This run uses the IHP SG13G2 PDK with a modified .lib file. The gates' delay, capacitance and power values were changed, so the results differ from those of the original IHP SG13G2. The other PDK files (.lef, .gds, wire RC) are unchanged.

**config.mk**
```make
export PLATFORM = ihp-sg13g2
export DESIGN_NAME = word_tokenizer_flat
export DESIGN_NICKNAME = d
export VERILOG_FILES = /design/src/rtl/word_tokenizer_pkg.sv /design/src/rtl/word_tokenizer_if.sv /design/src/rtl/word_tokenizer_char_classifier.sv /design/src/rtl/word_tokenizer.sv /design/src/flat_wrapper.sv
export SDC_FILE = /design/constraint.sdc
export NUM_CORES = 1
export LEC_CHECK = 0
export BUFFER_PORTS_ARGS = -buffer_cell sg13g2_buf_2
export CAP_MARGIN = 5
export CORE_MARGIN = 24
export CORE_UTILIZATION = 40
export CTS_CLUSTER_SIZE = 8
export DETAILED_ROUTE_END_ITERATION = 6
export LIB_FILES = /design/modified/sg13g2_stdcell_typ_1p20V_25C.lib
export SLEW_MARGIN = 20
export SYNTH_ARGS = -nofsm -noshare
export SYNTH_HDL_FRONTEND = slang
export SYNTH_SLANG_ARGS = --single-unit
```
**constraint.sdc**
```tcl
create_clock -name clk -period 2.6 [get_ports clk]
set_input_delay 0.26 -clock clk [delete_from_list [all_inputs] [get_ports clk]]
set_output_delay 0.26 -clock clk [all_outputs]
set_load 0.03 [all_outputs]
```
**src/rtl/word_tokenizer_pkg.sv**
```systemverilog
// Shared types and constants for the word tokenizer: token codes, FSM states,
// ASCII constants and keyword lookup helpers.
package word_tokenizer_pkg;

  typedef enum logic [1:0] {
    TOK_EOS   = 2'd0,
    TOK_BEGIN = 2'd1,
    TOK_END   = 2'd2,
    TOK_OTHER = 2'd3
  } tok_code_e;

  typedef enum logic [1:0] {
    S_IDLE,
    S_MB,
    S_ME,
    S_OTH
  } state_e;

  localparam logic [7:0] CH_SPACE    = 8'h20;
  localparam logic [7:0] CASE_OFFSET = 8'h20;
  localparam logic [7:0] CH_UPPER_A  = 8'h41;
  localparam logic [7:0] CH_UPPER_Z  = 8'h5A;
  localparam logic [7:0] CH_B        = 8'h62;
  localparam logic [7:0] CH_E        = 8'h65;

  localparam logic [2:0] BEGIN_LEN = 3'd5;
  localparam logic [2:0] END_LEN   = 3'd3;

  // Lowercase keyword character at position idx ("begin" or "end").
  function automatic logic [7:0] kw_char(input logic is_begin, input logic [2:0] idx);
    logic [7:0] c;
    c = 8'h00;
    if (is_begin) begin
      case (idx)
        3'd0: c = 8'h62;
        3'd1: c = 8'h65;
        3'd2: c = 8'h67;
        3'd3: c = 8'h69;
        3'd4: c = 8'h6E;
        default: c = 8'h00;
      endcase
    end else begin
      case (idx)
        3'd0: c = 8'h65;
        3'd1: c = 8'h6E;
        3'd2: c = 8'h64;
        default: c = 8'h00;
      endcase
    end
    return c;
  endfunction

  // Token code for a word that ends while the FSM is in state s with match index idx.
  function automatic tok_code_e word_code(input state_e s, input logic [2:0] idx);
    tok_code_e c;
    c = TOK_OTHER;
    if (s == S_MB && idx == BEGIN_LEN) c = TOK_BEGIN;
    if (s == S_ME && idx == END_LEN)   c = TOK_END;
    return c;
  endfunction

endpackage

```
**src/rtl/word_tokenizer_if.sv**
```systemverilog
// Byte-in / token-out bus of the word tokenizer. master = byte source and
// token consumer, slave = tokenizer.
interface word_tokenizer_if #(
  parameter int unsigned LEN_W = 8,
  parameter int unsigned CNT_W = 16
) ();
  logic             in_valid;
  logic [7:0]       in_data;
  logic             in_last;
  logic             in_ready;
  logic             tok_valid;
  logic [1:0]       tok_code;
  logic [LEN_W-1:0] tok_len;
  logic             tok_last;
  logic             tok_ready;
  logic [CNT_W-1:0] word_count;

  modport master (
    output in_valid, in_data, in_last, tok_ready,
    input  in_ready, tok_valid, tok_code, tok_len, tok_last, word_count
  );

  modport slave (
    input  in_valid, in_data, in_last, tok_ready,
    output in_ready, tok_valid, tok_code, tok_len, tok_last, word_count
  );
endinterface

```
**src/rtl/word_tokenizer_char_classifier.sv**
```systemverilog
// Combinational byte classifier: flags the space separator and folds ASCII
// uppercase letters to lowercase for keyword matching.
module char_classifier
  import word_tokenizer_pkg::*;
(
  input  logic [7:0] byte_i,
  output logic       is_space_o,
  output logic [7:0] lower_o
);
  always_comb begin
    is_space_o = (byte_i == CH_SPACE);
    lower_o    = byte_i;
    if (byte_i >= CH_UPPER_A && byte_i <= CH_UPPER_Z) lower_o = byte_i + CASE_OFFSET;
  end
endmodule

```
**src/rtl/word_tokenizer.sv**
```systemverilog
// Splits a byte stream into space-delimited words and emits one registered
// token (BEGIN/END/OTHER/EOS) per word with its saturating length.
module word_tokenizer
  import word_tokenizer_pkg::*;
#(
  parameter int unsigned LEN_W = 8,
  parameter int unsigned CNT_W = 16
) (
  input logic             clk,
  input logic             reset,
  word_tokenizer_if.slave bus
);
  state_e           state_q, state_d, nxt_state;
  logic [2:0]       idx_q, idx_d, nxt_idx;
  logic [LEN_W-1:0] len_q, len_d, len_inc;
  logic             tok_valid_q;
  tok_code_e        tok_code_q;
  logic [LEN_W-1:0] tok_len_q;
  logic             tok_last_q;
  logic [CNT_W-1:0] cnt_q;

  logic             in_ready, accept, is_space;
  logic [7:0]       lower;
  logic             emit, emit_last;
  tok_code_e        emit_code;
  logic [LEN_W-1:0] emit_len;

  char_classifier u_cls (
    .byte_i    (bus.in_data),
    .is_space_o(is_space),
    .lower_o   (lower)
  );

  assign in_ready       = !tok_valid_q || bus.tok_ready;
  assign accept         = bus.in_valid && in_ready;
  assign bus.in_ready   = in_ready;
  assign bus.tok_valid  = tok_valid_q;
  assign bus.tok_code   = tok_code_q;
  assign bus.tok_len    = tok_len_q;
  assign bus.tok_last   = tok_last_q;
  assign bus.word_count = cnt_q;

  // Where a non-space byte would take the matcher; shared by the normal and in_last paths.
  always_comb begin
    nxt_state = state_q;
    nxt_idx   = idx_q;
    len_inc   = (len_q == '1) ? len_q : len_q + 1'b1;
    case (state_q)
      S_IDLE: begin
        nxt_idx = 3'd1;
        if (lower == CH_B)      nxt_state = S_MB;
        else if (lower == CH_E) nxt_state = S_ME;
        else                    nxt_state = S_OTH;
      end
      S_MB: begin
        if (idx_q < BEGIN_LEN && lower == kw_char(1'b1, idx_q)) nxt_idx = idx_q + 3'd1;
        else nxt_state = S_OTH;
      end
      S_ME: begin
        if (idx_q < END_LEN && lower == kw_char(1'b0, idx_q)) nxt_idx = idx_q + 3'd1;
        else nxt_state = S_OTH;
      end
      default: nxt_state = S_OTH;
    endcase
  end

  always_comb begin
    state_d   = state_q;
    idx_d     = idx_q;
    len_d     = len_q;
    emit      = 1'b0;
    emit_code = TOK_EOS;
    emit_len  = '0;
    emit_last = 1'b0;
    if (accept) begin
      if (is_space) begin
        state_d = S_IDLE;
        idx_d   = '0;
        len_d   = '0;
        if (state_q != S_IDLE) begin
          emit      = 1'b1;
          emit_code = word_code(state_q, idx_q);
          emit_len  = len_q;
          emit_last = bus.in_last;
        end else if (bus.in_last) begin
          emit      = 1'b1;
          emit_last = 1'b1;
        end
      end else if (bus.in_last) begin
        // Final byte joins the word first, so classify on the post-byte match state.
        emit      = 1'b1;
        emit_code = word_code(nxt_state, nxt_idx);
        emit_len  = len_inc;
        emit_last = 1'b1;
        state_d   = S_IDLE;
        idx_d     = '0;
        len_d     = '0;
      end else begin
        state_d = nxt_state;
        idx_d   = nxt_idx;
        len_d   = len_inc;
      end
    end
  end

  always_ff @(posedge clk or negedge reset) begin
    if (!reset) begin
      state_q <= S_IDLE;
      idx_q   <= '0;
      len_q   <= '0;
    end else begin
      state_q <= state_d;
      idx_q   <= idx_d;
      len_q   <= len_d;
    end
  end

  always_ff @(posedge clk or negedge reset) begin
    if (!reset) begin
      tok_valid_q <= 1'b0;
      tok_code_q  <= TOK_EOS;
      tok_len_q   <= '0;
      tok_last_q  <= 1'b0;
      cnt_q       <= '0;
    end else if (emit) begin
      tok_valid_q <= 1'b1;
      tok_code_q  <= emit_code;
      tok_len_q   <= emit_len;
      tok_last_q  <= emit_last;
      if (emit_code != TOK_EOS && cnt_q != '1) cnt_q <= cnt_q + 1'b1;
    end else if (bus.tok_ready) begin
      tok_valid_q <= 1'b0;
    end
  end

endmodule
```
**src/flat_wrapper.sv**
```systemverilog
// flat-port wrapper written by rule: the top's interface ports become plain ports
module word_tokenizer_flat import word_tokenizer_pkg::*;
#(
  parameter int unsigned LEN_W = 8,
  parameter int unsigned CNT_W = 16
)
  (clk, reset, bus_in_valid, bus_in_data, bus_in_last, bus_tok_ready, bus_in_ready, bus_tok_valid, bus_tok_code, bus_tok_len, bus_tok_last, bus_word_count);
  word_tokenizer_if #(.LEN_W(LEN_W), .CNT_W(CNT_W)) bus_i ();
  input logic clk;
  input logic reset;
  input wire logic [$bits(bus_i.in_valid)-1:0] bus_in_valid;
  input wire logic [$bits(bus_i.in_data)-1:0] bus_in_data;
  input wire logic [$bits(bus_i.in_last)-1:0] bus_in_last;
  input wire logic [$bits(bus_i.tok_ready)-1:0] bus_tok_ready;
  output wire logic [$bits(bus_i.in_ready)-1:0] bus_in_ready;
  output wire logic [$bits(bus_i.tok_valid)-1:0] bus_tok_valid;
  output wire logic [$bits(bus_i.tok_code)-1:0] bus_tok_code;
  output wire logic [$bits(bus_i.tok_len)-1:0] bus_tok_len;
  output wire logic [$bits(bus_i.tok_last)-1:0] bus_tok_last;
  output wire logic [$bits(bus_i.word_count)-1:0] bus_word_count;
  assign bus_i.in_valid = bus_in_valid;
  assign bus_i.in_data = bus_in_data;
  assign bus_i.in_last = bus_in_last;
  assign bus_i.tok_ready = bus_tok_ready;
  assign bus_in_ready = bus_i.in_ready;
  assign bus_tok_valid = bus_i.tok_valid;
  assign bus_tok_code = bus_i.tok_code;
  assign bus_tok_len = bus_i.tok_len;
  assign bus_tok_last = bus_i.tok_last;
  assign bus_word_count = bus_i.word_count;
  word_tokenizer #(.LEN_W(LEN_W), .CNT_W(CNT_W)) u_core (.clk(clk), .reset(reset), .bus(bus_i));
endmodule
```
**ihp-sg13g2_excerpts/config.mk**
```make
# From ihp-sg13g2/config.mk (excerpt)
# The design's config.mk overrides what is set with ?=.
export DONT_USE_CELLS += \
sg13g2_lgcp_1 \
sg13g2_sighold \
sg13g2_slgcp_1 \
sg13g2_dfrbp_2
export MIN_ROUTING_LAYER    ?= Metal2
export MAX_ROUTING_LAYER    ?= Metal5
```
**ihp-sg13g2_excerpts/tech.lef**
```lef
# From ihp-sg13g2/lef/sg13g2_tech.lef (excerpt)
LAYER Metal1
  TYPE ROUTING ;
  DIRECTION HORIZONTAL ;
  PITCH 0.42 ;
  WIDTH 0.16 ;
END Metal1
LAYER Metal2
  TYPE ROUTING ;
  DIRECTION VERTICAL ;
  PITCH 0.48 ;
  WIDTH 0.20 ;
END Metal2
LAYER Metal3
  TYPE ROUTING ;
  DIRECTION HORIZONTAL ;
  PITCH 0.42 ;
  WIDTH 0.20 ;
END Metal3
LAYER Metal4
  TYPE ROUTING ;
  DIRECTION VERTICAL ;
  PITCH 0.48 ;
  WIDTH 0.20 ;
END Metal4
LAYER Metal5
  TYPE ROUTING ;
  DIRECTION HORIZONTAL ;
  PITCH 0.42 ;
  WIDTH 0.20 ;
END Metal5
# From ihp-sg13g2/lef/sg13g2_stdcell.lef (excerpt)
SITE CoreSite
  CLASS CORE ;
  SIZE 0.48 BY 3.78 ;
END CoreSite
```
**ihp-sg13g2_excerpts/setRC.tcl**
```tcl
# From ihp-sg13g2/setRC.tcl (excerpt)
# kohm/um and pF/um, for estimates until the routed wires are extracted.
set_layer_rc -layer Metal2 -resistance 2.53519E-03 -capacitance 1.69121E-04
set_layer_rc -layer Metal3 -resistance 1.54329E-03 -capacitance 1.82832E-04
set_layer_rc -layer Metal4 -resistance 6.31424E-04 -capacitance 1.66454E-04
set_layer_rc -layer Metal5 -resistance 6.84051E-04 -capacitance 8.57431E-05
set_wire_rc -signal -resistance 2.07259E-03 -capacitance 1.73072E-04
set_wire_rc -clock -resistance 2.48603E-03 -capacitance 1.44812E-04
```
**ihp-sg13g2_excerpts/modified/cells.lib**
```liberty
/* modified .lib: these are not the original PDK's values */
/* Excerpt of the modified library that the flow read. It holds, for a selection of cell families,
   the type with the most total area after synthesis of the first run. It also covers part of the
   worst setup path after layout of the first run. Some of that path's arcs have their delay table,
   with only the index points near the path's slews and loads. Of an arc's conditions, only those
   that set its delay on the path are kept. Further tables are examples, with their first few index
   points only. Other cells, attributes and tables are omitted. */
/* /design/modified/sg13g2_stdcell_typ_1p20V_25C.lib (modified) */
library (sg13g2_stdcell_typ_1p20V_25C) {
  delay_model : table_lookup;
  capacitive_load_unit (1,pf);
  leakage_power_unit : "1pW";
  time_unit : "1ns";
  voltage_unit : "1V";
  nom_voltage : 1.2;
  power_lut_template (POWER_7x7ds1) {
    variable_1 : input_transition_time;
    variable_2 : total_output_net_capacitance;
  }
  lu_table_template (TIMING_DELAY_7x7ds1) {
    variable_1 : input_net_transition;
    variable_2 : total_output_net_capacitance;
  }
  power_lut_template (passive_POWER_7x1ds1) {
    variable_1 : input_transition_time;
  }
  cell (sg13g2_a21oi_1) {
    area : 9.072;
    cell_leakage_power : 54.949;
    pin (Y) {
      direction : "output";
      function : "!((A1*A2)+B1)";
      timing () {
        related_pin : "A1";
        timing_sense : negative_unate;
        timing_type : combinational;
        cell_rise (TIMING_DELAY_7x7ds1) {
          index_1 ("0.0186, 0.0966, 0.174");
          index_2 ("0.001, 0.0234, 0.039");
          values ( \
            "0.0248624, 0.0947126, 0.14243", \
            "0.0385033, 0.111916, 0.159858", \
            "0.0459704, 0.12638, 0.174932" \
          );
        }
      }
    }
    pin (A1) {
      direction : "input";
      capacitance : 0.0030742;
      rise_capacitance : 0.00304564;
      fall_capacitance : 0.00310276;
    }
    pin (A2) {
      direction : "input";
      capacitance : 0.00311048;
      rise_capacitance : 0.00315774;
      fall_capacitance : 0.00306322;
    }
    pin (B1) {
      direction : "input";
      capacitance : 0.00293586;
      rise_capacitance : 0.00300778;
      fall_capacitance : 0.00286395;
    }
  }
  cell (sg13g2_and2_1) {
    area : 9.072;
    cell_leakage_power : 64.6767;
    pin (X) {
      direction : "output";
      function : "(A*B)";
      timing () {
        related_pin : "A";
        timing_sense : positive_unate;
        timing_type : combinational;
        cell_rise (TIMING_DELAY_7x7ds1) {
          index_1 ("0.0186, 0.0966");
          index_2 ("0.001, 0.0234, 0.039");
          values ( \
            "0.0397785, 0.0810492, 0.107271", \
            "0.0590923, 0.100947, 0.127123" \
          );
        }
      }
    }
    pin (A) {
      direction : "input";
      capacitance : 0.00287309;
      rise_capacitance : 0.00287514;
      fall_capacitance : 0.00287104;
    }
    pin (B) {
      direction : "input";
      capacitance : 0.00286582;
      rise_capacitance : 0.00292613;
      fall_capacitance : 0.0028055;
    }
  }
  cell (sg13g2_buf_1) {
    area : 7.2576;
    cell_leakage_power : 101.492;
    pin (X) {
      direction : "output";
      function : "A";
      timing () {
        related_pin : "A";
        timing_sense : positive_unate;
        timing_type : combinational;
        cell_rise (TIMING_DELAY_7x7ds1) {
          index_1 ("0.0186, 0.0966, 0.174");
          index_2 ("0.0234, 0.039");
          values ( \
            "0.0761079, 0.104868", \
            "0.0984905, 0.127298", \
            "0.112714, 0.141466" \
          );
        }
      }
    }
    pin (A) {
      direction : "input";
      capacitance : 0.00248973;
      rise_capacitance : 0.002522;
      fall_capacitance : 0.00245746;
    }
  }
  cell (sg13g2_dfrbpq_1) {
    area : 48.9888;
    cell_leakage_power : 423.728;
    pin (Q) {
      direction : "output";
      function : "IQ";
      timing () {
        related_pin : "CLK";
        timing_sense : non_unate;
        timing_type : rising_edge;
        cell_rise (TIMING_DELAY_7x7ds1) {
          index_1 ("0.0186, 0.0966, 0.174");
          index_2 ("0.001, 0.0234, 0.039");
          values ( \
            "0.0844085, 0.11964, 0.143031", \
            "0.104697, 0.140239, 0.163692", \
            "0.118558, 0.154035, 0.177482" \
          );
        }
      }
    }
    pin (CLK) {
      direction : "input";
      capacitance : 0.00216035;
      rise_capacitance : 0.00231609;
      fall_capacitance : 0.00197865;
      internal_power () {
        rise_power (passive_POWER_7x1ds1) {
          index_1 ("0.0186, 0.0966, 0.174");
          values ( \
            "0.00651761, 0.00628969, 0.00630527" \
          );
        }
      }
    }
    pin (D) {
      direction : "input";
      capacitance : 0.0011073;
      rise_capacitance : 0.00109943;
      fall_capacitance : 0.00111518;
    }
    pin (RESET_B) {
      direction : "input";
      capacitance : 0.00396759;
      rise_capacitance : 0.00397534;
      fall_capacitance : 0.00396114;
    }
    ff (IQ,IQN) {
      clear : "RESET_B'";
      clocked_on : "CLK";
      next_state : "D";
    }
  }
  cell (sg13g2_inv_1) {
    area : 5.4432;
    cell_leakage_power : 43.4722;
    pin (Y) {
      direction : "output";
      function : "!(A)";
      timing () {
        related_pin : "A";
        timing_sense : negative_unate;
        timing_type : combinational;
        cell_rise (TIMING_DELAY_7x7ds1) {
          index_1 ("0.0186, 0.0966, 0.174");
          index_2 ("0.001, 0.0234");
          values ( \
            "0.0135727, 0.056032", \
            "0.02629, 0.0840701", \
            "0.0326431, 0.10628" \
          );
        }
      }
    }
    pin (A) {
      direction : "input";
      capacitance : 0.00232263;
      rise_capacitance : 0.00236455;
      fall_capacitance : 0.00228073;
    }
  }
  cell (sg13g2_mux2_1) {
    area : 18.144;
    cell_leakage_power : 115.779;
    pin (X) {
      direction : "output";
      function : "(!S*A0)+(S*A1)";
      timing () {
        related_pin : "A0";
        timing_sense : positive_unate;
        timing_type : combinational;
        cell_rise (TIMING_DELAY_7x7ds1) {
          index_1 ("0.0186, 0.0966, 0.174");
          index_2 ("0.001, 0.0234");
          values ( \
            "0.0513233, 0.0972002", \
            "0.0743939, 0.120487", \
            "0.0900933, 0.136767" \
          );
        }
      }
    }
    pin (A0) {
      direction : "input";
      capacitance : 0.00305861;
      rise_capacitance : 0.00310531;
      fall_capacitance : 0.00301189;
    }
    pin (A1) {
      direction : "input";
      capacitance : 0.00317307;
      rise_capacitance : 0.00321959;
      fall_capacitance : 0.00312655;
    }
    pin (S) {
      direction : "input";
      capacitance : 0.00555534;
      rise_capacitance : 0.00560625;
      fall_capacitance : 0.00550443;
    }
  }
  cell (sg13g2_nand2_1) {
    area : 7.2576;
    cell_leakage_power : 39.8103;
    pin (Y) {
      direction : "output";
      function : "!(A*B)";
      internal_power () {
        related_pin : "B";
        rise_power (POWER_7x7ds1) {
          index_1 ("0.0186, 0.0966, 0.174");
          index_2 ("0.001, 0.0234");
          values ( \
            "0.00193733, 0.00208386", \
            "0.00178582, 0.00194866", \
            "0.00190137, 0.00188742" \
          );
        }
      }
    }
    pin (A) {
      direction : "input";
      capacitance : 0.0031168;
      rise_capacitance : 0.00316185;
      fall_capacitance : 0.00307176;
    }
    pin (B) {
      direction : "input";
      capacitance : 0.00321637;
      rise_capacitance : 0.00334371;
      fall_capacitance : 0.00308902;
    }
  }
  cell (sg13g2_nand2b_2) {
    area : 14.5152;
    pin (Y) {
      direction : "output";
      function : "!(!A_N*B)";
      timing () {
        related_pin : "B";
        timing_sense : negative_unate;
        timing_type : combinational;
        cell_rise (TIMING_DELAY_7x7ds1) {
          index_1 ("0.174, 0.3294, 0.6408");
          index_2 ("0.001, 0.0468, 0.078");
          values ( \
            "0.0447698, 0.153035, 0.200224", \
            "0.0548087, 0.202215, 0.261641", \
            "0.0654897, 0.273314, 0.353402" \
          );
        }
        cell_fall (TIMING_DELAY_7x7ds1) {
          index_1 ("0.0966, 0.174");
          index_2 ("0.001, 0.0468");
          values ( \
            "0.0456355, 0.160153", \
            "0.0566288, 0.19388" \
          );
        }
      }
    }
    pin (A_N) {
      direction : "input";
      capacitance : 0.00237565;
      rise_capacitance : 0.00241066;
      fall_capacitance : 0.00234066;
    }
    pin (B) {
      direction : "input";
      capacitance : 0.00606491;
      rise_capacitance : 0.00616505;
      fall_capacitance : 0.00596478;
    }
  }
  cell (sg13g2_nand4_1) {
    area : 10.8864;
    pin (Y) {
      direction : "output";
      function : "!(A*B*C*D)";
      timing () {
        related_pin : "D";
        timing_sense : negative_unate;
        timing_type : combinational;
        cell_fall (TIMING_DELAY_7x7ds1) {
          index_1 ("0.0186, 0.0966, 0.174");
          index_2 ("0.001, 0.0234");
          values ( \
            "0.0779789, 0.245237", \
            "0.102266, 0.272586", \
            "0.11891, 0.29463" \
          );
        }
      }
    }
    pin (A) {
      direction : "input";
      capacitance : 0.00310071;
      rise_capacitance : 0.00313467;
      fall_capacitance : 0.00306675;
    }
    pin (B) {
      direction : "input";
      capacitance : 0.00325117;
      rise_capacitance : 0.00335554;
      fall_capacitance : 0.00314679;
    }
    pin (C) {
      direction : "input";
      capacitance : 0.0032714;
      rise_capacitance : 0.00338949;
      fall_capacitance : 0.0031533;
    }
    pin (D) {
      direction : "input";
      capacitance : 0.00323929;
      rise_capacitance : 0.00337097;
      fall_capacitance : 0.00310761;
    }
  }
  cell (sg13g2_nor2_1) {
    area : 7.2576;
    cell_leakage_power : 70.485;
    pin (Y) {
      direction : "output";
      function : "!(A+B)";
    }
    pin (A) {
      direction : "input";
      capacitance : 0.0031319;
      rise_capacitance : 0.00310255;
      fall_capacitance : 0.00316126;
    }
    pin (B) {
      direction : "input";
      capacitance : 0.00300663;
      rise_capacitance : 0.00308255;
      fall_capacitance : 0.0029307;
    }
  }
  cell (sg13g2_nor2b_2) {
    area : 12.7008;
    pin (Y) {
      direction : "output";
      function : "!(A+!B_N)";
      timing () {
        related_pin : "A";
        timing_sense : negative_unate;
        timing_type : combinational;
        cell_rise (TIMING_DELAY_7x7ds1) {
          index_1 ("0.0186, 0.0966");
          index_2 ("0.001, 0.0468");
          values ( \
            "0.0291858, 0.158572", \
            "0.04874, 0.192131" \
          );
        }
      }
    }
    pin (A) {
      direction : "input";
      capacitance : 0.0058418;
      rise_capacitance : 0.00600282;
      fall_capacitance : 0.00568079;
    }
    pin (B_N) {
      direction : "input";
      capacitance : 0.00276088;
      rise_capacitance : 0.00280677;
      fall_capacitance : 0.002715;
    }
  }
  cell (sg13g2_o21ai_1) {
    area : 9.072;
    cell_leakage_power : 105.111;
    pin (Y) {
      direction : "output";
      function : "!((A1+A2)*B1)";
      timing () {
        related_pin : "A1";
        timing_sense : negative_unate;
        timing_type : combinational;
        cell_rise (TIMING_DELAY_7x7ds1) {
          index_1 ("0.0186, 0.0966");
          index_2 ("0.001, 0.0234, 0.039");
          values ( \
            "0.0414417, 0.138649, 0.20521", \
            "0.0591159, 0.15874, 0.225477" \
          );
        }
      }
      internal_power () {
        related_pin : "B1";
        rise_power (POWER_7x7ds1) {
          index_1 ("0.0186, 0.0966, 0.174");
          index_2 ("0.001, 0.0234, 0.039");
          values ( \
            "0.0012946, 0.00168719, 0.00168136", \
            "0.00117737, 0.00150676, 0.00153655", \
            "0.00129071, 0.00139619, 0.00150042" \
          );
        }
      }
    }
    pin (A1) {
      direction : "input";
      capacitance : 0.00404586;
      rise_capacitance : 0.00415702;
      fall_capacitance : 0.0039347;
    }
    pin (A2) {
      direction : "input";
      capacitance : 0.00400872;
      rise_capacitance : 0.00423305;
      fall_capacitance : 0.00378439;
    }
    pin (B1) {
      direction : "input";
      capacitance : 0.00385156;
      rise_capacitance : 0.00395954;
      fall_capacitance : 0.00374357;
    }
  }
  cell (sg13g2_or2_1) {
    area : 9.072;
    cell_leakage_power : 64.3412;
    pin (X) {
      direction : "output";
      function : "(A+B)";
      timing () {
        related_pin : "A";
        timing_sense : positive_unate;
        timing_type : combinational;
        cell_rise (TIMING_DELAY_7x7ds1) {
          index_1 ("0.0186, 0.0966");
          index_2 ("0.001, 0.0234");
          values ( \
            "0.03382, 0.0734046", \
            "0.0561182, 0.0960168" \
          );
        }
      }
    }
    pin (A) {
      direction : "input";
      capacitance : 0.00199969;
      rise_capacitance : 0.00199203;
      fall_capacitance : 0.00200733;
    }
    pin (B) {
      direction : "input";
      capacitance : 0.00186067;
      rise_capacitance : 0.00190266;
      fall_capacitance : 0.00181867;
    }
  }
  cell (sg13g2_xnor2_1) {
    area : 14.5152;
    cell_leakage_power : 126.599;
    pin (Y) {
      direction : "output";
      function : "!(A^B)";
      timing () {
        related_pin : "B";
        timing_sense : positive_unate;
        timing_type : combinational;
        when : "A";
        cell_fall (TIMING_DELAY_7x7ds1) {
          index_1 ("0.0186, 0.0966, 0.174, 0.3294");
          index_2 ("0.001, 0.0234");
          values ( \
            "0.0402863, 0.0913864", \
            "0.0582165, 0.110668", \
            "0.0698589, 0.122958", \
            "0.0865508, 0.141128" \
          );
        }
      }
    }
    pin (A) {
      direction : "input";
      capacitance : 0.0053407;
      rise_capacitance : 0.00537223;
      fall_capacitance : 0.00530917;
    }
    pin (B) {
      direction : "input";
      capacitance : 0.00483389;
      rise_capacitance : 0.00485413;
      fall_capacitance : 0.00481366;
    }
  }
}
```
(results with the modified .lib)
* After elaboration in Yosys (flattened, before gate mapping)
Cells that the tools add are included.
W data, S select, Z words.
** Operators by class
- Add/subtract/negate cells :: 4
- Reductions and logical operators :: 17
- Eq/ne operators :: 18
- Muxes and demuxes :: 41
- Magnitude comparators :: 4
** Operators with widths (count)
- $mux W8 :: 10
- $pmux W7 S5 :: 1
- $mux W2 :: 13
- $pmux W7 S3 :: 1
- $add A16 B1 Y16 const B :: 1
- $eq A8 B7 Y1 const B :: 2
- $eq A8 B8 Y1 :: 2
- $ne A16 B16 Y1 const B :: 1
- $mux W3 :: 4
- $mux W1 :: 10
- $eq A3 B2 Y1 const B :: 3
- $eq A3 B3 Y1 const B :: 3
- $logic_and A1 B1 Y1 :: 9
- $pmux W3 S3 :: 1
- $add A8 B1 Y8 const B :: 1
- $add A8 B6 Y8 const B :: 1
- $eq A8 B6 Y1 const B :: 1
- $eq A8 B8 Y1 const B :: 1
- $ge A8 B7 Y1 const B :: 1
- $le A8 B7 Y1 const B :: 1
- $pmux W2 S3 :: 1
- $reduce_bool A2 Y1 :: 3
- $eq A2 B1 Y1 const B :: 2
- $eq A2 B2 Y1 const B :: 2
- 9 further kinds :: 9
** Storage, ports and cells
- Bits in registers :: 41
- Bits of input ports :: 13
- Word-level logic and storage cells :: 92

* Longest topological paths before layout
Gate-level depths: netlist of the first run.
- Depth in word-level cells :: 17
- Gate-level depth with buffers :: 9
- Mapped depth without buffers :: 7

* By module
From an unflattened synthesis of the first run, not the netlist that was laid out.
** Unflattened totals
- Cells, all modules :: 279
- Area, all modules :: 4359.5 um^2
** Modules (own cells, without submodules)
- word_tokenizer :: cells each 263, instances 1, seq. area each 2008.5 um^2, area an instance 4210.7 um^2
- char_classifier :: cells each 16, instances 1, seq. area each 0.0 um^2, area an instance 148.8 um^2

* Worst setup path after synthesis of the first run
No wires, ideal clock.
- Kind :: in2reg
- From :: in bus_tok_ready
- To :: reg u_core.cnt_q[5], in the netlist u_core.bus.word_count[5]
- Library setup time :: 0.063 ns
- Arrival :: 1.009 ns
- Path buffers :: 2
- Stages on the path :: 9
- Setup slack :: 1.527 ns
- Path through :: nand2b_1 and2_1 buf_1 o21ai_1 nand2b_2 nor2b_2 buf_8 nand4_1 xnor2_1
** On the way
- Word-level cells in the longest chain between the ends :: 6
- Elaborated cells between the ends (all ways) :: 7
- Those cells by class :: 2 x mux; 5 x reduce/logical
** RTL lines
- start, declared :: RTL line flat_wrapper.sv:14 : input wire logic [$bits(bus_i.tok_ready)-1:0] bus_tok_ready;
- $logic_or A1 B1 Y1 * :: RTL line word_tokenizer.sv:34 : assign in_ready = !tok_valid_q || bus.tok_ready;
- $logic_and A1 B1 Y1 * :: RTL line word_tokenizer.sv:35 : assign accept = bus.in_valid && in_ready;
- $mux W2 :: RTL line word_tokenizer.sv:75 : if (accept) begin
- $reduce_bool A2 Y1 :: RTL line word_tokenizer.sv:130 : if (emit_code != TOK_EOS && cnt_q != '1) cnt_q <= cnt_q + 1'b1;
- $logic_and A1 B1 Y1 :: RTL line word_tokenizer.sv:130
- $reduce_and A2 Y1 (no line) *
- end signal, assigned :: RTL line word_tokenizer.sv:130
- end, declared :: RTL line word_tokenizer.sv:20 : logic [CNT_W-1:0] cnt_q;
Every way passes the cells marked *; elsewhere a longest branch is shown, timed or not.
A chain may end at the register's enable or synchronous reset.

* Worst setup path after layout of the first run
- From :: in bus_in_data[3]
- To :: reg u_core.cnt_q[5], in the netlist u_core.bus.word_count[5]
** On the way
- Word-level cells in the longest chain between the ends :: 17
- Elaborated cells between the ends (all ways) :: 36
- Those cells by class :: 1 x add/sub; 2 x order compare; 9 x eq/ne; 16 x mux; 8 x reduce/logical
** RTL lines
- start, declared :: RTL line flat_wrapper.sv:12 : input wire logic [$bits(bus_i.in_data)-1:0] bus_in_data;
- $ge A8 B7 Y1 / $le A8 B7 Y1 (equally long branches) :: RTL line word_tokenizer_char_classifier.sv:13 : if (byte_i >= CH_UPPER_A && byte_i <= CH_UPPER_Z) lower_o = byte_i + CASE_OFFSET;
- $logic_and A1 B1 Y1 :: RTL line word_tokenizer_char_classifier.sv:13
- $mux W8 :: RTL line word_tokenizer_char_classifier.sv:13
- $eq A8 B7 Y1 (tied with other cells) :: RTL line word_tokenizer.sv:52 : else if (lower == CH_E) nxt_state = S_ME;
- $mux W1 (tied with other cells) :: RTL line word_tokenizer.sv:52
- $mux W2 (tied with other cells) :: RTL line word_tokenizer.sv:51 : if (lower == CH_B) nxt_state = S_MB;
- $pmux W2 S3 / $pmux W3 S3 (equally long branches) :: RTL line word_tokenizer.sv:48 : case (state_q)
- $eq A2 B1 Y1 / $eq A3 B3 Y1 (equally long branches) :: RTL line word_tokenizer_pkg.sv:57 : if (s == S_MB && idx == BEGIN_LEN) c = TOK_BEGIN;
- $logic_and A1 B1 Y1 :: RTL line word_tokenizer_pkg.sv:57
- $mux W2 :: RTL line word_tokenizer_pkg.sv:57
- $mux W2 :: RTL line word_tokenizer_pkg.sv:58 : if (s == S_ME && idx == END_LEN) c = TOK_END;
- $mux W2 :: RTL line word_tokenizer.sv:89 : end else if (bus.in_last) begin
- $mux W2 :: RTL line word_tokenizer.sv:76 : if (is_space) begin
- $mux W2 :: RTL line word_tokenizer.sv:75
- $reduce_bool A2 Y1 :: RTL line word_tokenizer.sv:130
- $logic_and A1 B1 Y1 :: RTL line word_tokenizer.sv:130
- $reduce_and A2 Y1 (no line) *
Marked as above.

* Cells and area after synthesis of the first run, for the excerpt's cell types
** Cells by type
- dfrbpq_1 :: count 41, area of all instances 2008.5 um^2
- o21ai_1 :: count 41, area of all instances 372.0 um^2
- nand2_1 :: count 26, area of all instances 188.7 um^2
- xnor2_1 :: count 12, area of all instances 174.2 um^2
- a21oi_1 :: count 15, area of all instances 136.1 um^2
- nor2_1 :: count 15, area of all instances 108.9 um^2
- nand4_1 :: count 8, area of all instances 87.1 um^2
- and2_1 :: count 9, area of all instances 81.6 um^2
- inv_1 :: count 15, area of all instances 81.6 um^2
- buf_1 :: count 8, area of all instances 58.1 um^2
- mux2_1 :: count 2, area of all instances 36.3 um^2
- or2_1 :: count 4, area of all instances 36.3 um^2
- nand2b_2 :: count 2, area of all instances 29.0 um^2
- nor2b_2 :: count 1, area of all instances 12.7 um^2
- other types (21) :: count 77, area of all instances 890.4 um^2
- total :: count 276, area of all instances 4301.5 um^2

* Slew, load and delay along the final worst setup path of the first run
With extracted wires. A load is pins plus wire; the timer also models wire resistance, so a delay can differ from the table's value at that load.
** Launch
- Kind :: in2reg
- Input arrival :: 0.2600 ns
** Arcs
- buf_2 :: timing arc A->X, edge in and out fall->fall, wire delay to the input 0.0001 ns, slew at the input 0.0001 ns, fanout 7, output load 0.0350 pF, arc delay 0.0642 ns
- nor4_2 :: timing arc A->Y, edge in and out fall->rise, wire delay to the input 0.0005 ns, slew at the input 0.0430 ns, fanout 2, output load 0.0083 pF, arc delay 0.1548 ns
- nand4_1 :: timing arc C->Y, edge in and out rise->fall, wire delay to the input 0.0000 ns, slew at the input 0.1229 ns, fanout 7, output load 0.0374 pF, arc delay 0.3811 ns
- nand2b_2 :: timing arc B->Y, edge in and out fall->rise, wire delay to the input 0.0013 ns, slew at the input 0.4011 ns, fanout 6, output load 0.0312 pF, arc delay 0.1634 ns
- nand2b_2 :: timing arc B->Y, edge in and out rise->fall, wire delay to the input 0.0003 ns, slew at the input 0.1409 ns, fanout 5, output load 0.0232 pF, arc delay 0.1135 ns
- nor2b_2 :: timing arc A->Y, edge in and out fall->rise, wire delay to the input 0.0004 ns, slew at the input 0.0922 ns, fanout 3, output load 0.0115 pF, arc delay 0.0803 ns
- buf_1 :: timing arc A->X, edge in and out rise->rise, wire delay to the input 0.0001 ns, slew at the input 0.0705 ns, fanout 8, output load 0.0349 pF, arc delay 0.1120 ns
- nand4_1 :: timing arc D->Y, edge in and out rise->fall, wire delay to the input 0.0003 ns, slew at the input 0.0976 ns, fanout 1, output load 0.0099 pF, arc delay 0.1704 ns
- xnor2_1 :: timing arc B->Y, edge in and out fall->fall, wire delay to the input 0.0002 ns, slew at the input 0.1341 ns, fanout 1, output load 0.0017 pF, arc delay 0.0655 ns
** At the end point
- Arrival :: 1.5684 ns
- Required time :: 2.6802 ns
- Setup slack :: 1.1118 ns

(results with the modified .lib)
==> summary.txt, run 1 <==
Worst rel slew slack: 0.840
Number of global-route vias before repair: 2,160
DR WL/cell: 26.1 um
RSZ-0062 raised after global routing: no
Syn Area/Cell: 15.6 um^2
Overall power: 1.08 mW
Skew final: 4.12 ps
Top_reg_cell synth: dfrbpq_1
Grt total ovfl: 0
#FFs+latches synth: 41
Worst EP required: 2680 ps
Area growth syn-to-layout: 12.7%
Root buf cell: buf_4
DPL Wire Length: 6.86 mm
Max Cap Viol: 0
Clock Sinks: 41
Routed WL: 8.78 mm
Crit path time final: 1490 ps
Mapped Nets: 289
DR vias/cell: 6.44
Num CTS Buffers: 9
Leak Pwr: 338 nW
Die footprint: 23,000 um^2
Number of DRC markers in iteration 0: 197
Sequential-to-total area share from yosys stat: 0.467
Overall routing resource usage: 0.0528
Synth warn: 1
Status: complete, no violations
PortBufs: 41
Post-layout nets: 345
Cell Area, Synth: 4300 um^2
Setup crit start: bus_in_data[3]
First-pass GRT wire length: 14.1 mm
Pre-antenna DRT Iters: 4
Cell count after synthesis: 276
Most frequent cells in the layout: o21ai_1 (41), buf_2 (41), dfrbpq_1 (41)
Initial antenna violation count: 0
Worst-Margin Slew: 401 ps
F_max: 0.672 GHz
Worst Hold Class: flip-flop to flip-flop
Tapcell Cnt: 0
Site row count: 26
Post-synthesis cell type count: 35
Period utilization: 0.572
CTS Hold Bufs: 0
Htree depth: 3
Global placer's final weighted congestion: 0.519
Share of layout cells above drive strength 1: 0.172
Post-DP Area: 4680 um^2
Max Slew Vio Count: 0
Die Span X: 152 um
Setup Viol. Count Final: 0
Final instance area: 4850 um^2
Final hold vios: 0
PwrDens: 222 nW/um^2
Max-fanout violation count: 0
Crit start category: input pin
Clk buf depth: 2
R2R Path Start: u_core.idx_q[1]
VDD IR-drop max: 5680 uV
Post-CTS setup buffers: 0
Crit end category: flip-flop
Setup WS pre-CTS: 978 ps
Pin count of the biggest net entering global routing: 9
Core area: 10,200 um^2
DRC: 0
Worst skew pair latency: 140 ps
Vias: 2,169
Starting density of the core: 0.422
Final ANT Viol Nets: 0
Crit Path Class: input pin to flip-flop
Final worst slack: 1110 ps
Fin Setup TNS: 0 ps
Cts repair resizes: 0
Crit path arrival time: 1570 ps
Critical hold path startpoint: u_core.bus.word_count[2]
Clk slew on worst S/H paths: 30 ps
I/O pins: 42
Number of antenna diodes: 0
Layout Utilization: 0.476
CTS tree: built
CP Max Fanout: 8
Die Y-Extent: 152 um
[critical path, stage by stage]
cell	delay (ps)
buf_2	60
nor4_2	150
nand4_1	380
nand2b_2	160
nand2b_2	110
nor2b_2	80
buf_1	110
nand4_1	170
xnor2_1	70
[cells in the mapped netlist (all sizes together) (8+ instances only)]
cell	number	area, um^2
nor2	15	109
a22oi	12	130
nand3	12	109
o21ai	41	372
xnor2	12	174
and2	9	81.6
inv	15	81.6
dfrbpq	41	2010
nand4	8	87.1
buf	11	105
nand2	26	189
a21oi	15	136
[per-layer routing]
layer	up-vias	routed length (um)	GRT usage
Metal1	1127	-	-
Metal2	989	4440	0.127
Metal3	53	4110	0.0883
Metal4	0	232	0
Metal5	-	0	0
[worst paths after layout]
path / end / slack, ps / depth (start not counted)
min in group asynchronous: u_core.len_q[4] / 250 / 1
max: u_core.bus.word_count[5] / 1110 / 9
max in group asynchronous: u_core.bus.word_count[4] / 2070 / 3
max reg2reg: u_core.bus.tok_code[0] / 1520 / 8
min: u_core.bus.word_count[2] / 150 / 1
min reg2reg: u_core.bus.word_count[2] / 150 / 1
[through the flow]
step	instances	hold slack (ps)
2_1_floorplan	276	154
6_report	337	150
5_1_grt	337	161
3_3_place_gp	321	144
4_1_cts	337	151
3_5_place_dp	321	147
[cell families (layout without fill, tap and decap cells)]
family                    count (synthesis)  after routing  share of synthesized area
xor gates and xnor gates                 16             16                     0.0540
AOI/OAI and AO/OA                        76             76                      0.172
DFF                                      41             41                      0.467
buffers and inverters                    26             87                     0.0434
muxes                                     2              2                    0.00844
and+or+nand+nor                         115            115                      0.255
[flip-flops by register name, indices dropped and copies added (netlist names)]
name and count:
u_core.bus.tok_code 2, u_core.bus.tok_last 1, u_core.bus.word_count 16, u_core.idx_q 3, u_core.bus.tok_valid 1, u_core.bus.tok_len 8, u_core.state_q 2, u_core.len_q 8
[power breakdown]
part	switching [mW]	internal [mW]	total [mW]
logic	0.160	0.0771	0.237
registers	0.0479	0.558	0.606
clock network	0.127	0.107	0.235
[cell type report]
cell class	instances	area [um^2]
clock buffers	9	131
clock inverters	7	38.1
fillers	643	5340
inverters	15	81.6
multi-input cells	209	2110
flip-flops and latches	41	2010
repair buffers	56	481
No activity file was read; power rests on OpenSTA's default activity.
==> inputs of run 2 (changes only) <==
--- a/config.mk
+++ b/config.mk
@@ -5,6 +5,7 @@
 export SDC_FILE = /design/constraint.sdc
 export NUM_CORES = 1
 export LEC_CHECK = 0
+export ABC_AREA = 1
 export BUFFER_PORTS_ARGS = -buffer_cell sg13g2_buf_2
 export CAP_MARGIN = 5
 export CORE_MARGIN = 24
==> constraint.sdc (replaced) <==
create_clock -name clk -period 1.4 [get_ports clk]
set_input_delay 0.14 -clock clk [delete_from_list [all_inputs] [get_ports clk]]
set_output_delay 0.14 -clock clk [all_outputs]
set_load 0.03 [all_outputs]
(results with the modified .lib)
==> summary.txt, run 2 <==
Initial antenna violation count: 0 (unchanged)
Skew final: 4.41 ps (was 4.12 ps)
Setup crit start: u_core.idx_q[0] (was bus_in_data[3])
Syn Area/Cell: 13.7 um^2 (was 15.6 um^2)
Crit start category: flip-flop (was input pin)
Max reg flops: 16 (unchanged)
Post-synth top area cell: dfrbpq_1 (unchanged)
Number of global-route vias before repair: 2,359 (was 2,160)
Final ANT Viol Nets: 0 (unchanged)
Cts repair resizes: 0 (unchanged)
Crit Path Class: flip-flop to flip-flop (was input pin to flip-flop)
Starting density of the core: 0.420 (was 0.422)
Final hold vios: 0 (unchanged)
Number of antenna diodes: 0 (unchanged)
Clk buf depth: 2 (unchanged)
Htree depth: 3 (unchanged)
Crit path time final: 1240 ps
Synth warn: 1 (unchanged)
Sequential-to-total area share from yosys stat: 0.438 (was 0.467)
Worst skew pair latency: 140 ps (about the same)
Mapped Nets: 349 (was 289)
Site row count: 27 (was 26)
F_max: 0.807 GHz
RSZ-0062 raised after global routing: no (unchanged)
I/O pins: 42 (unchanged)
Worst EP required: 1480 ps (was 2680 ps)
Flop2flop setup slack: 160 ps (was 1520 ps)
CTS Hold Bufs: 0 (unchanged)
R2R Path Start: u_core.idx_q[0] (was u_core.idx_q[1])
Max Cap Viol: 0 (unchanged)
VDD IR-drop max: 4310 uV (was 5680 uV)
CP Max Fanout: 8 (unchanged)
Pin count of the biggest net entering global routing: 9 (unchanged)
Worst-Margin Slew: 287 ps (was 401 ps)
PwrDens: 486 nW/um^2 (was 222 nW/um^2)
Reg2reg end: u_core.bus.word_count[12] (was u_core.bus.tok_code[0])
Area growth syn-to-layout: 12.6% (was 12.7%)
Worst rel slew slack: 0.886 (was 0.840)
Core area: 10,900 um^2 (was 10,200 um^2)
R2R cell count: 14 (was 8)
CTS tree: built (unchanged)
Clk slew on worst S/H paths: 30 ps (about the same)
Cell Area, Synth: 4590 um^2 (was 4300 um^2)
Die Span X: 155 um (was 152 um)
Max Slew Vio Count: 0 (unchanged)
DR vias/cell: 5.73 (was 6.44)
Die Y-Extent: 155 um (was 152 um)
PortBufs: 41 (unchanged)
First-pass GRT wire length: 14.3 mm (was 14.1 mm)
Setup Viol. Count Final: 0 (unchanged)
Worst Hold Class: input pin to asynchronous set/reset pin (was flip-flop to flip-flop)
Period utilization: 0.885
Tapcell Cnt: 0 (unchanged)
#FFs+latches synth: 41 (unchanged)
Clock Sinks: 41 (unchanged)
Global placer's final weighted congestion: 0.504 (was 0.519)
DRC: 0 (unchanged)
DPL Wire Length: 7.13 mm (was 6.86 mm)
Top_reg_cell synth: dfrbpq_1 (unchanged)
Cell count after synthesis: 336 (was 276)
Synth top area share: 0.438 (was 0.467)
Post-synthesis cell type count: 31 (was 35)
Overall routing resource usage: 0.0522 (was 0.0528)
Most frequent cells in the layout: inv_1 (69), a21oi_1 (59), buf_2 (41), dfrbpq_1 (41) (was o21ai_1 (41), buf_2 (41), dfrbpq_1 (41))
Status: complete, no violations (unchanged)
Overall power: 2.51 mW (was 1.08 mW)
Root buf cell: buf_4 (unchanged)
DR WL/cell: 22.2 um (was 26.1 um)
Share of layout cells above drive strength 1: 0.153 (was 0.172)
Synth cell count leaders: inv_1 (62), a21oi_1 (59), dfrbpq_1 (41) (was dfrbpq_1 (41), o21ai_1 (41), nand2_1 (26))
Max-fanout violation count: 0 (unchanged)
Crit end category: flip-flop (unchanged)
Commonest non-fill, non-tap cell in the layout: inv_1
Pre-antenna DRT Iters: 4 (unchanged)
Cell with the most instances after synthesis: inv_1
Post-layout nets: 412 (was 345)
Leak Pwr: 365 nW (was 338 nW)
Crit path arrival time: 1320 ps (was 1570 ps)
Fin Setup TNS: 0 ps (unchanged)
Num CTS Buffers: 9 (unchanged)
Number of DRC markers in iteration 0: 182 (was 197)
Vias: 2,316 (was 2,169)
Synth area leaders: dfrbpq_1 (44%), a21oi_1 (12%), inv_1 (7.4%) (was dfrbpq_1 (47%), o21ai_1 (8.6%), nand2_1 (4.4%))
Die footprint: 24,100 um^2 (was 23,000 um^2)
Post-DP Area: 4990 um^2 (was 4680 um^2)
Final instance area: 5170 um^2 (was 4850 um^2)
Routed WL: 8.98 mm (was 8.78 mm)
Grt total ovfl: 0 (unchanged)
## run 2: timing repair
item,CTS,global route
setup buffers,0,1
endpoints found under the setup margin,0,1
hold endpoints to repair,0,0
## run 2: per-stage QoR
step,setup slack (ps),hold WS [ps],utilization,std cells
CTS,178,113,0.472,403
finish,160,121,0.473,404
global placement,117,154,0.456,387
detailed placement,130,157,0.456,387
floorplan,303,161,-,336
global route,23.8,109,0.473,404
## run 2: final cells by class
cell class / instances / area, um^2
flip-flops and latches: 41 / 2010
multi-input cells: 224 / 2130
repair buffers: 58 / 503
clock inverters: 7 / 38.1
fillers: 678 / 5760
clock buffers: 9 / 131
inverters: 65 / 359
## run 2: where the power goes
group	internal [mW]	total (mW)	switching, mW
Combinational	0.262	0.790	0.529
Clock	0.200	0.449	0.249
Sequential	1.12	1.27	0.151
## run 2: how the worst max path moves through the flow
| stage | endpoint | slack (ps) | cells after the start |
|---|---|---|---|
| after floorplan | u_core.bus.word_count[0] | 300 | 12 |
| after CTS | u_core.bus.word_count[1] | 180 | 14 |
| after global placement | u_core.bus.word_count[15] | 120 | 12 |
| after global routing | u_core.bus.word_count[13] | 20 | 14 |
| after detailed placement | u_core.bus.word_count[5] | 130 | 13 |
| final | u_core.bus.word_count[12] | 160 | 14 |
## run 2: critical path: stages, from the launching register on
cell,delay [ps]
dfrbpq_1,150
inv_2,60
a21oi_1,100
nor2_2,50
a21oi_1,40
and3_1,80
nand3_1,90
nor2_1,100
a21oi_1,30
o21ai_1,80
a21oi_1,40
a21oi_1,130
buf_1,130
a21oi_1,50
xnor2_1,50
## run 2: kinds of logic (layout without fill, tap and decap cells)
kind of cell | after synthesis | count (layout) | share of synthesized area
simple gates | 104 | 104 | 0.193
compound gates | 99 | 99 | 0.205
buf+inv | 71 | 139 | 0.0984
flops | 41 | 41 | 0.438
xor+xnor | 21 | 21 | 0.0664
## run 2: routing by layer
layer / share of wire / GRT usage / wire [um] / up-vias
Metal5: 0 / 0 / 0 / -
Metal2: 0.52 / 0.131 / 4690 / 1013
Metal1: - / - / - / 1250
Metal4: 0.022 / 0 / 199 / 0
Metal3: 0.46 / 0.0836 / 4090 / 53
